`src/rtl/mem_access_pkg.sv`:
```
// Shared definitions for the memory-access stage: core state encoding,
// decoded instruction flags and the stage FSM states.
package mem_access_pkg;

  // Core controller state in which the memory-access stage runs.
  localparam logic [2:0] MEM = 3'd3;

  typedef struct packed {
    logic lb;
    logic lh;
    logic lw;
    logic lbu;
    logic lhu;
    logic sb;
    logic sh;
    logic sw;
  } instructions;

  typedef enum logic [1:0] {
    IDLE = 2'd0,
    REQ  = 2'd1,
    DONE = 2'd2
  } mem_state_t;

  function automatic logic is_load(input instructions i);
    return i.lb | i.lh | i.lw | i.lbu | i.lhu;
  endfunction

  function automatic logic is_store(input instructions i);
    return i.sb | i.sh | i.sw;
  endfunction

  function automatic logic is_misaligned(input instructions i, input logic [1:0] lane);
    return ((i.lw | i.sw) & (lane != 2'b00)) |
           ((i.lh | i.lhu | i.sh) & lane[0]);
  endfunction

endpackage

```
`src/rtl/mem_access_load_extend.sv`:
```
// Selects the addressed byte/half/word from a bus read word and
// sign- or zero-extends it to 32 bits.
module mem_access_load_extend (
  input  logic [31:0] rdata,
  input  logic [1:0]  lane,
  input  logic        lb,
  input  logic        lh,
  input  logic        lw,
  input  logic        lbu,
  input  logic        lhu,
  output logic [31:0] value
);

  logic [7:0]  byte_sel;
  logic [15:0] half_sel;

  assign byte_sel = rdata[8*lane +: 8];
  assign half_sel = rdata[16*lane[1] +: 16];

  always_comb begin
    value = '0;
    if (lb)       value = {{24{byte_sel[7]}}, byte_sel};
    else if (lbu) value = {24'd0, byte_sel};
    else if (lh)  value = {{16{half_sel[15]}}, half_sel};
    else if (lhu) value = {16'd0, half_sel};
    else if (lw)  value = rdata;
  end

endmodule

```
`src/rtl/mem_access.sv`:
```
// Memory-access stage: performs one load/store on the req/ready bus per
// MEM visit and hands the writeback value to the next stage.
//
//  state | meaning
//  IDLE  | waiting for state == MEM; captures inputs and classifies access
//  REQ   | bus request held until mem_ready or timeout
//  DONE  | done high; waits for the controller to leave MEM
module mem_access
  import mem_access_pkg::*;
#(
  parameter int unsigned TIMEOUT_CYCLES = 1024
) (
  input  logic        clk,
  input  logic        rstn,
  input  logic [2:0]  state,
  input  instructions instr,
  input  logic [31:0] mem_target,
  input  logic [31:0] store_value,
  input  logic [31:0] result_in,
  input  logic        reg_write_enabled_in,
  input  logic [4:0]  reg_write_dest_in,
  output logic        mem_req,
  output logic        mem_we,
  output logic [31:0] mem_addr,
  output logic [31:0] mem_wdata,
  output logic [3:0]  mem_wstrb,
  input  logic        mem_ready,
  input  logic [31:0] mem_rdata,
  output logic [31:0] result,
  output logic        reg_write_enabled,
  output logic [4:0]  reg_write_dest,
  output logic        done,
  output logic        misaligned,
  output logic        bus_error
);

  mem_state_t  st, st_nxt;

  instructions cap_instr;
  logic [31:0] cap_addr;
  logic [31:0] cap_value;
  logic        cap_we;
  logic [4:0]  cap_dest;
  logic [31:0] tcnt;

  logic        active;
  logic        in_load, in_store, in_mis;
  logic        cap_store;
  logic        timeout_hit;
  logic [31:0] load_value;
  logic [31:0] steer_wdata;
  logic [3:0]  steer_wstrb;

  assign active      = (state == MEM);
  assign in_load     = is_load(instr);
  assign in_store    = is_store(instr);
  assign in_mis      = is_misaligned(instr, mem_target[1:0]);
  assign cap_store   = is_store(cap_instr);
  assign timeout_hit = (TIMEOUT_CYCLES != 0) && (tcnt == 32'(TIMEOUT_CYCLES - 1));

  mem_access_load_extend u_load_extend (
    .rdata (mem_rdata),
    .lane  (cap_addr[1:0]),
    .lb    (cap_instr.lb),
    .lh    (cap_instr.lh),
    .lw    (cap_instr.lw),
    .lbu   (cap_instr.lbu),
    .lhu   (cap_instr.lhu),
    .value (load_value)
  );

  always_ff @(posedge clk or negedge rstn) begin
    if (!rstn) st <= IDLE;
    else       st <= st_nxt;
  end

  always_comb begin
    st_nxt = st;
    case (st)
      IDLE: begin
        if (active) begin
          if (in_mis || !(in_load || in_store)) st_nxt = DONE;
          else                                  st_nxt = REQ;
        end
      end
      // A request is only ever withdrawn by timeout, even if MEM is left.
      REQ:     if (mem_ready || timeout_hit) st_nxt = DONE;
      DONE:    if (!active) st_nxt = IDLE;
      default: st_nxt = IDLE;
    endcase
  end

  always_comb begin
    steer_wdata = cap_value;
    steer_wstrb = 4'b1111;
    if (cap_instr.sb) begin
      steer_wdata = {4{cap_value[7:0]}};
      steer_wstrb = 4'b0001 << cap_addr[1:0];
    end else if (cap_instr.sh) begin
      steer_wdata = {2{cap_value[15:0]}};
      steer_wstrb = 4'b0011 << cap_addr[1:0];
    end
  end

  always_comb begin
    mem_req   = 1'b0;
    mem_we    = 1'b0;
    mem_addr  = '0;
    mem_wdata = '0;
    mem_wstrb = '0;
    done      = 1'b0;
    case (st)
      REQ: begin
        mem_req   = 1'b1;
        mem_we    = cap_store;
        mem_addr  = {cap_addr[31:2], 2'b00};
        mem_wdata = cap_store ? steer_wdata : '0;
        mem_wstrb = cap_store ? steer_wstrb : 4'b0000;
      end
      DONE:    done = 1'b1;
      default: ;
    endcase
  end

  always_ff @(posedge clk or negedge rstn) begin
    if (!rstn) begin
      cap_instr         <= '0;
      cap_addr          <= '0;
      cap_value         <= '0;
      cap_we            <= 1'b0;
      cap_dest          <= '0;
      tcnt              <= '0;
      result            <= '0;
      reg_write_enabled <= 1'b0;
      misaligned        <= 1'b0;
      bus_error         <= 1'b0;
    end else begin
      reg_write_enabled <= 1'b0;
      case (st)
        IDLE: begin
          if (active) begin
            cap_instr  <= instr;
            cap_addr   <= mem_target;
            cap_value  <= store_value;
            cap_we     <= reg_write_enabled_in;
            cap_dest   <= reg_write_dest_in;
            tcnt       <= '0;
            result     <= result_in;
            misaligned <= in_mis;
            bus_error  <= 1'b0;
            // Only pass-through ops complete here; faults never write back.
            reg_write_enabled <= reg_write_enabled_in && !(in_load || in_store);
          end
        end
        REQ: begin
          tcnt <= tcnt + 32'd1;
          if (mem_ready) begin
            if (is_load(cap_instr)) result <= load_value;
            reg_write_enabled <= cap_we && !cap_store;
          end else if (timeout_hit) begin
            bus_error <= 1'b1;
          end
        end
        DONE: begin
          if (!active) begin
            misaligned <= 1'b0;
            bus_error  <= 1'b0;
          end
        end
        default: ;
      endcase
    end
  end

  assign reg_write_dest = cap_dest;

endmodule

```
`config.mk`:
```
export PLATFORM = ihp-sg13g2
export DESIGN_NAME = mem_access
export DESIGN_NICKNAME = d
export VERILOG_FILES = /design/src/rtl/mem_access_pkg.sv /design/src/rtl/mem_access_load_extend.sv /design/src/rtl/mem_access.sv
export SDC_FILE = /design/constraint.sdc
export NUM_CORES = 1
export LEC_CHECK = 0
export BUFFER_PORTS_ARGS = -buffer_cell sg13g2_buf_2
export CAP_MARGIN = 15
export CORE_ASPECT_RATIO = 1.25
export CORE_MARGIN = 17
export CORE_UTILIZATION = 54
export DETAILED_ROUTE_END_ITERATION = 8
export PLACE_DENSITY = 0.83
export SLEW_MARGIN = 25
export SYNTH_ARGS = -nofsm -noshare
export SYNTH_HDL_FRONTEND = slang
export SYNTH_HIERARCHICAL = 1
export SYNTH_SLANG_ARGS = --single-unit
export TNS_END_PERCENT = 5
```
`constraint.sdc`:
```
create_clock -name clk -period 1.7 [get_ports clk]
set_input_delay 0.34 -clock clk [delete_from_list [all_inputs] [get_ports clk]]
set_output_delay 0.34 -clock clk [all_outputs]
set_load 0.005 [all_outputs]
```
# Word level (Yosys, flattened, before mapping)
# Cells that the tools add are included.
# Widths: inputs -> output; s select.
[totals] regBits=147 output_inout_bits=111
[classes] n_shift=4 n_reduce_logical=18 add_sub_neg=1 bitwise=18 n_eq_ne=11 mux=38
[op_table] op="$mux 32" count=14
[op_table] op="$pmux 32 s2" count=2
[op_table] op="$add 32x1->32 const B" count=1
[op_table] op="$eq 32x10->1 const B" count=1
[op_table] op="$shiftx 32x6->16" count=1
[op_table] op="$shiftx 32x6->8" count=1
[op_table] op="$mux 4" count=4
[op_table] op="$or 1x1->1" count=16
[op_table] op="$ne 2x2->1 const B" count=7
[op_table] op="$mux 1" count=10
[op_table] op="$mux 2" count=4
[op_table] op="$pmux 2 s3" count=1
[op_table] op="$reduce_and 3->1" count=2
[op_table] op="$reduce_bool 2->1" count=3
[op_table] op="$reduce_and 5->1" count=1
[op_table] op="$pmux 1 s2" count=2
[op_table] op="$reduce_and 2->1" count=2
[op_table] op="$reduce_and 4->1" count=1
[op_table] op="$shl 1x2->4 const A" count=1
[op_table] op="$shl 2x2->4 const A" count=1
[op_table] op="$eq 3x2->1 const B" count=1
[op_table] op="$logic_or 1x1->1" count=3
[op_table] op="$pmux 1 s3" count=1
[op_table] op="$reduce_bool 3->1" count=1
[op_table] op="6 further kinds" count=9

# Logic depth before layout (Yosys ltp)
# Gate-level depths: netlist (run 1).
[depth] word_depth=10 mapped_depth=11 mapped_depth_nobuf=7

# Cells and area by module
# Netlist (run 1), hierarchy kept.
[by_module_without_submodules] mod="mem_access" n_inst=1 cells_per_inst=672 seq_area_each_um2=7201.4 area_per_inst_um2=13549.8
[by_module_without_submodules] mod="mem_access_load_extend" n_inst=1 cells_per_inst=149 seq_area_each_um2=0.0 area_per_inst_um2=1691.0

# Worst setup path after synthesis (run 1)
# Ideal clock, no wire load.
[synth_timing] path_type="input-to-reg" start="input state[2]" end="register cap_value[0]" t_required_ns=1.578 path_buffers=5 path_slack_ns=0.336 setup_ns=0.122 arrival_time_ns=1.243 cell_stages=9 path_cell_list="nand3b_1 -> buf_2 -> a21o_1 -> buf_2 -> nor2_1 -> buf_2 -> buf_4 -> buf_8 -> mux2_1"
[synth_between] elab_chain_len=2
[synth_rtl] element="start, declared" line_no="mem_access.sv:15" text="input logic [2:0] state,"
[synth_rtl] element="$eq 3x2->1" line_no="mem_access.sv:54" text="assign active = (state == MEM);"
[synth_rtl] element="$reduce_and 2->1 (no line)"
[synth_rtl] element="end signal, assigned" line_no="mem_access.sv:144" text="cap_value <= store_value;"
[synth_rtl] element="end, declared" line_no="mem_access.sv:41" text="logic [31:0] cap_value;"
# Every way passes these cells.
# A chain may end at the register's enable or synchronous reset.

# Worst setup path in the final report (run 1)
[layout_timing] start="register cap_instr[1] in the netlist's numbering" end="output mem_wdata[28]"
[layout_between] elab_chain_len=4 word_cells_on_any_way=6 classes_between="mux: 4; bitwise: 2"
[layout_rtl] element="start, declared" line_no="mem_access.sv:39" text="instructions cap_instr;"
[layout_rtl] element="start signal, assigned" line_no="mem_access.sv:142" text="cap_instr <= instr;"
[layout_rtl] element="$mux 32 or $or 1x1->1 (tied branches)" line_no="mem_access.sv:99, mem_access_pkg.sv:30"
[layout_rtl] element="$mux 32 or $or 1x1->1 (tied branches)" line_no="mem_access.sv:96, mem_access_pkg.sv:30"
[layout_rtl] element="$mux 32 (*)" line_no="mem_access.sv:117" text="mem_wdata = cap_store ? steer_wdata : '0;"
[layout_rtl] element="$mux 32 (*)" line_no="mem_access.sv:112" text="case (st)"
[layout_rtl] element="end, declared" line_no="mem_access.sv:25" text="output logic [31:0] mem_wdata,"
# Every way passes the cells marked *; elsewhere a longest branch is shown, timed or not.

==> results of run 1 <==
==> logic make-up after synthesis <==
logic type | count (synthesis)
simple gates | 296
mux | 172
flops | 147
compound gates | 117
buf+inv | 86
xor+xnor | 2
other cells | 1
==> area by class of cell <==
type	count	area [sq um]
multi-input combinational	587	7060
fill	1200	8370
clock buffer	49	1500
clock inverter	13	70.8
inverter	17	105
sequential	147	7210
timing repair buffer	382	3410
tie	2	14.5
==> synth_stat cells, types with 2 or more instances <==
cell type  number
nand4_1        14
a221oi_1        8
nor2_1         16
inv_1          16
o21ai_1        53
nand2_1        73
or4_1           3
nor2b_1         8
and3_1          2
nor2_2          2
or2_1           4
mux2_1        171
dfrbpq_1      147
or3_1           4
a21oi_1        39
nand2b_1       10
nand3b_1       11
nor4_2          4
buf_4          10
a21o_1         13
nor3_1          6
nor4_1          6
a22oi_1         3
nand3_1        83
buf_8          15
buf_1          21
and2_1         46
buf_2          22
==> worst max-delay path: stages (launching register included) <==
cell      delay (ns)
dfrbpq_2        0.20
or2_1           0.15
o21ai_1         0.21
buf_2           0.17
buf_8           0.09
a21oi_1         0.04
buf_2           0.10
==> power groups by stage <==
stage               Sequential, mW  Combinational (mW)  Clock, mW
floorplan                     5.98                1.41          0
global placement              6.10                1.93          0
detailed placement            6.10                1.99          0
CTS                           6.09                2.01       4.05
global route                  6.16                2.24       4.21
finish                        6.08                2.07       4.03
==> layout by cell type (no fill, tap or decap), types with 4 or more instances in the layout <==
master / synthesis / layout
o21ai_1: 53 / 53
nor2_1: 16 / 16
or2_1: 4 / 4
nand3b_1: 11 / 11
nand3_1: 83 / 83
nor4_1: 6 / 6
nor2b_1: 8 / 8
a21o_1: 13 / 13
or3_1: 4 / 4
a221oi_1: 8 / 8
inv_1: 16 / 27
buf_8: 15 / 40
nand2_1: 73 / 72
nor4_2: 4 / 4
a21oi_1: 39 / 37
buf_16: 1 / 16
mux2_1: 171 / 171
nand2b_1: 10 / 10
nand4_1: 14 / 14
and2_1: 46 / 46
nor3_1: 6 / 6
dfrbpq_1: 147 / 144
buf_2: 22 / 277
buf_1: 21 / 95
==> path summary, 6_finish.rpt <==
| kind | start | end | slack, ns | depth (start not counted) |
|---|---|---|---|---|
| worst max-delay path | cap_instr[1]$_DFFE_PN0P_ | mem_wdata[28] | 0.04 | 6 |
| worst min-delay path | mem_target[1] | cap_addr[1]$_DFFE_PN0P_ | 0.15 | 3 |
| worst max register to register | tcnt[0]$_DFFE_PN0P_ | tcnt[23]$_DFFE_PN0P_ | 0.20 | 7 |
| worst min register to register | cap_addr[11]$_DFFE_PN0P_ | cap_addr[11]$_DFFE_PN0P_ | 0.31 | 1 |
| max in group asynchronous | rstn | cap_value[31]$_DFFE_PN0P_ | 0.93 | 3 |
| min in group asynchronous | rstn | result[11]$_DFFE_PN0P_ | 0.37 | 2 |
==> sequential cells by signal, indices dropped and copies added (netlist names), 2 cells and up <==
signal	count
tcnt	32
cap_value	32
reg_write_dest	5
result	32
st	2
cap_addr	32
cap_instr	8
==> metrics by stage <==
step,utilization (%),setup slack (ns),hold slack [ns]
after floorplan,-,0.336,0.267
after global placement,63.3,0.129,0.307
after detailed placement,63.3,0.0851,0.310
after CTS,69.2,0.00486,0.134
after global routing,69.8,-0.0399,0.129
final,69.8,0.0353,0.150
==> repair_timing <==
| action | in CTS | in global routing |
|---|---|---|
| resized for setup | 15 | 16 |
| setup endpoints to repair | 48 | 45 |
| pin swaps | 1 | 2 |
| setup buffers | 3 | 13 |
| hold endpoints to repair | 0 | 0 |
==> per-layer routing <==
metal   vias to the layer above  share of wire (%)  track usage (%)
Metal3                      256                 44             17.3
Metal4                        2                3.7           0.0989
Metal2                     3363                 52             28.7
Metal1                     3760                  -                -
Metal5                        -              0.023                0
==> impl_results.md, run 1 <==
* Pins Over Slew Limit at 0
* Average size of a mapped cell at roughly 19 sq um
* Vias in the first global route at roughly 7400
* Comb power frac at 17.0%
* Synth area leader: dfrbpq_1
* Switching share of power at roughly a fifth
* Non-Filler Instances at roughly 1200
* Ys flop type: dfrbpq_1
* DR WL Metal4 at 1290 um
* H-tree depth at 5
* WL/cell at 29.3 um
* Crit share post-route at 97.9%
* Die footprint at 40900 sq um
* Leak at between 600 and 700 nW
* Syn Std Cell Area at 15200 sq um
* Hold crit path type: in2reg
* Routability cong. at 0.598
* Core box area at around 28000 sq um
* Max_cap viols at 0
* Status: finished, violations left
* Tot Pwr at 12.2 mW
* Initial antenna violation count at 0
* WP data arrival at 1.32 ns
* Crit path max fanout at 7
* Main combinational cell family by area after synthesis: multiplexers
* Synthesis-to-finish area growth at 27.1%
* Via density at 6.17
* DP HPWL at ~28000 um
* CTS tree: done
* Multiplexer share of the synthesized area at 20.6%
* Max-fanout violation count at 1
* Post-synthesis register bit count at 147
* Gr ovfl total at 0
* Synth top area share at 47.3%
* Rows at 49
* Global-route usage over all layers at 11.2%
* Tap Cells at 0
* # DRC at 0
* Net Sw Power at 2.51 mW
* Critical path launch point type: flop
* Post-synthesis xor/xnor area fraction at 0.190%
* Crit Path Category: reg2out
* Post-synthesis compound-gate area fraction at ~7.6%
* Placed instance count at ~1100
* Synth Warn # at 4
* Post-synthesis cell type count at 39
* Clock share of power at about 33%
* WP data required at 1.36 ns
* Die W at between 150 and 200 um
* Least-Margin Pin Slew at around 0.32 ns
* RSZ-0062 raised after global routing: true
* Port bufs at between 200 and 300
* Metal3 WL at ~16000 um
* Share of cells above drive strength 1 at 29.7%
* Number of diodes at 0
* Crit path time final at 1.66 ns
* Hold Fails Final Rpt at 0
* Vias at 7381
* Metal2 WL at about 18000 um
* Hold-fix buffers at CTS at 0
* Clock sink count at between 100 and 150
* Die H at 222 um
* Seq pwr share at 49.9%
* Post-route cell area at 19400 sq um
* Simple-gate share of the synthesized area at 17.8%
* Ports at ~260
* Max clock buf depth at 3
* Max IR drop VDD at roughly 0.0080 V
* Fmax at 0.601 GHz
* Critical path endpoint category: primary output
* Main area contributors after synthesis: dfrbpq_1, mux2_1, nand3_1, nand2_1, o21ai_1
* Reg clk slew, reported paths at 0.03 ns
* Final setup viols at 0
* Final net count at approximately 1300
* Clock skew at 0.00440 ns
* Num CTS Buffers at 49
* Failing checks: max-fanout violations
* Clock Latency Late Sink at 0.36 ns
* Router iterations before antenna repair at 4
* Initial DRC count at 545
* WL final at 35100 um
* Clock Root Buffer: buf_8
* Int Pwr at 9.67 mW
* Starting density of the core at roughly 55%
* Final TNS setup at 0 ns
* Cell Area, Placed at about 18000 sq um
* Antenna viol nets, final at 0
* First-pass GRT wire length at approximately 52000 um
* Pwr Density at roughly 630 nW/um^2
* Max-slew headroom at 87.1%
* Sequential share of the synthesized area at a little under half
* Mapped Cells at 821
* Pin count of the biggest net entering global routing at 17
(Power assumes the default switching activity.)
==> inputs of run 2 (changes only) <==
--- a/config.mk
+++ b/config.mk
@@ -12,6 +12,7 @@
 export CORE_UTILIZATION = 54
 export DETAILED_ROUTE_END_ITERATION = 8
 export PLACE_DENSITY = 0.83
+export RECOVER_POWER = 50
 export SLEW_MARGIN = 25
 export SYNTH_ARGS = -nofsm -noshare
 export SYNTH_HDL_FRONTEND = slang
==> impl_results.md, run 2 (synthesis results as in run 1) <==
* Crit Path Category: reg2out
* Pin count of the biggest net entering global routing at 17
* Max-fanout violation count at 1
* Crit path time final at 1.66 ns
* Reg2Reg Capture Point: tcnt[23]$_DFFE_PN0P_
* Crit path max fanout at 7
* Worst hold slack at ~0.15 ns
* Final setup viols at 0
* Worst reg2reg path depth at 7
* Clock skew at 0.00375 ns
* Share of cells above drive strength 1 at 26.2%
* Filler cell count at 1226
* Initial antenna violation count at 0
* Gr ovfl total at 0
* Failing checks: max-fanout violations
* Commonest non-fill, non-tap cell in the layout: buf_2
* Least-Margin Pin Slew at 0.324 ns
* Max clock buf depth at 3
* WL final at 35000 um
* Die W at 184 um
* Tap Cells at 0
* Ports at about 260
* Metal3 WL at 15500 um
* First-pass GRT wire length at 52400 um
* Final net count at 1334
* Vias at 7374
* Cell Area, Placed at approximately 18000 sq um
* Metal2 WL at 18200 um
* Die footprint at 40900 sq um
* Final TNS setup at 0 ns
* Hold-fix buffers at CTS at 0
* Commonest cells after routing, fill and taps aside: buf_2, mux2_1, dfrbpq_1
* CTS tree: done
* H-tree depth at 5
* Fmax at 0.601 GHz
* Via density at 6.16
* Antenna viol nets, final at 0
* WP data required at 1.36 ns
* Max-slew headroom at 87.1%
* WP data arrival at 1.32 ns
* Leak at 687 nW
* WL/cell at 29.2 um
* Worst setup margin at around 0.037 ns
* # DRC at 0
* DP HPWL at about 28000 um
* Clock sink count at 147
* Core Util, Final at 69.6%
* Non-Filler Instances at 1197
* Global-route usage over all layers at between 10% and 20%
* Starting density of the core at 54.9%
* Routability cong. at ~0.6
* Die H at 222 um
* Clock Root Buffer: buf_8
* Hold crit path type: in2reg
* Max IR drop VDD at roughly 0.008 V
* Status: finished, violations left
* Initial DRC count at 515
* Dpl ws at 0.0851 ns
* Critical path launch point type: flop
* Crit share post-route at 97.8%
* Synthesis-to-finish area growth at 26.6%
* Vias in the first global route at 7390
* Max_cap viols at 0
* Post-route cell area at 19300 sq um
* End point of the critical path: mem_wdata[28]
* Pins Over Slew Limit at 0
* Reg clk slew, reported paths at ~0.030 ns
* DR WL Metal4 at 1250 um
* Clock Latency Late Sink at 0.36 ns
* Critical path endpoint category: primary output
* Pwr Density at 628 nW/um^2
* Hold Fails Final Rpt at 0
* Top sig layer: Metal5
* Num CTS Buffers at 49
* Placed instance count at 1120
* R2r setup slk at 0.21 ns
* Rows at 49
* Tot Pwr at 12.1 mW
* RSZ-0062 raised after global routing: true
* Reg2reg start: tcnt[0]$_DFFE_PN0P_
* Port bufs at 256
* Router iterations before antenna repair at 6
* Core box area at 27700 sq um
* Number of diodes at 0
* Worst Setup SP: cap_instr[1]$_DFFE_PN0P_
## run 2: cell count changes in the layout (fill, tap and decap cells not counted)
cell	change
buf_2	-41
buf_1	+41
## run 2: what timing repair did
item	4_1_cts	5_1_grt
pin swaps	1	2
setup endpoints to repair	48	45
resized for setup	15	16
setup buffers	3	13
## run 2: area by class of cell
class                           instances  area (sq um)  share of cell area, %
Clock buffer                           49          1500                   7.80
Timing Repair Buffer                  382          3340                   17.3
Inverter                               17           105                  0.545
Tie cell                                2          14.5                 0.0752
Multi-Input combinational cell        587          7060                   36.6
Clock inverter                         13          70.8                  0.367
Sequential cell                       147          7210                   37.4
## run 2: critical path, stage by stage (launching register included)
cell and delay, ns:
dfrbpq_2 0.20, or2_1 0.15, o21ai_1 0.21, buf_2 0.17, buf_8 0.09, a21oi_1 0.04
buf_2 0.10
## run 2: worst min path at each step
stage	from	end	slack, ns	cells past startpoint
CTS	mem_target[1]	cap_addr[1]$_DFFE_PN0P_	0.13	3
detailed placement	result[28]$_DFFE_PN0P_	result[28]$_DFFE_PN0P_	0.31	1
floorplan	cap_we$_DFFE_PN0P_	reg_write_enabled$_DFF_PN0_	0.27	2
global route	mem_target[9]	cap_addr[9]$_DFFE_PN0P_	0.13	2
finish	mem_target[1]	cap_addr[1]$_DFFE_PN0P_	0.15	3
global placement	cap_addr[16]$_DFFE_PN0P_	cap_addr[16]$_DFFE_PN0P_	0.31	1
## run 2: routing by layer
layer | vias up | global-route usage [%]
Metal5 | - | 0
Metal4 | 4 | 0.0989
Metal3 | 245 | 17.3
Metal2 | 3360 | 28.7
Metal1 | 3765 | -
## run 2: power by group
part,internal (mW),switching [mW]
sequential,5.71,0.368
clock,2.81,1.22
combinational,1.10,0.913
total,9.61,2.50
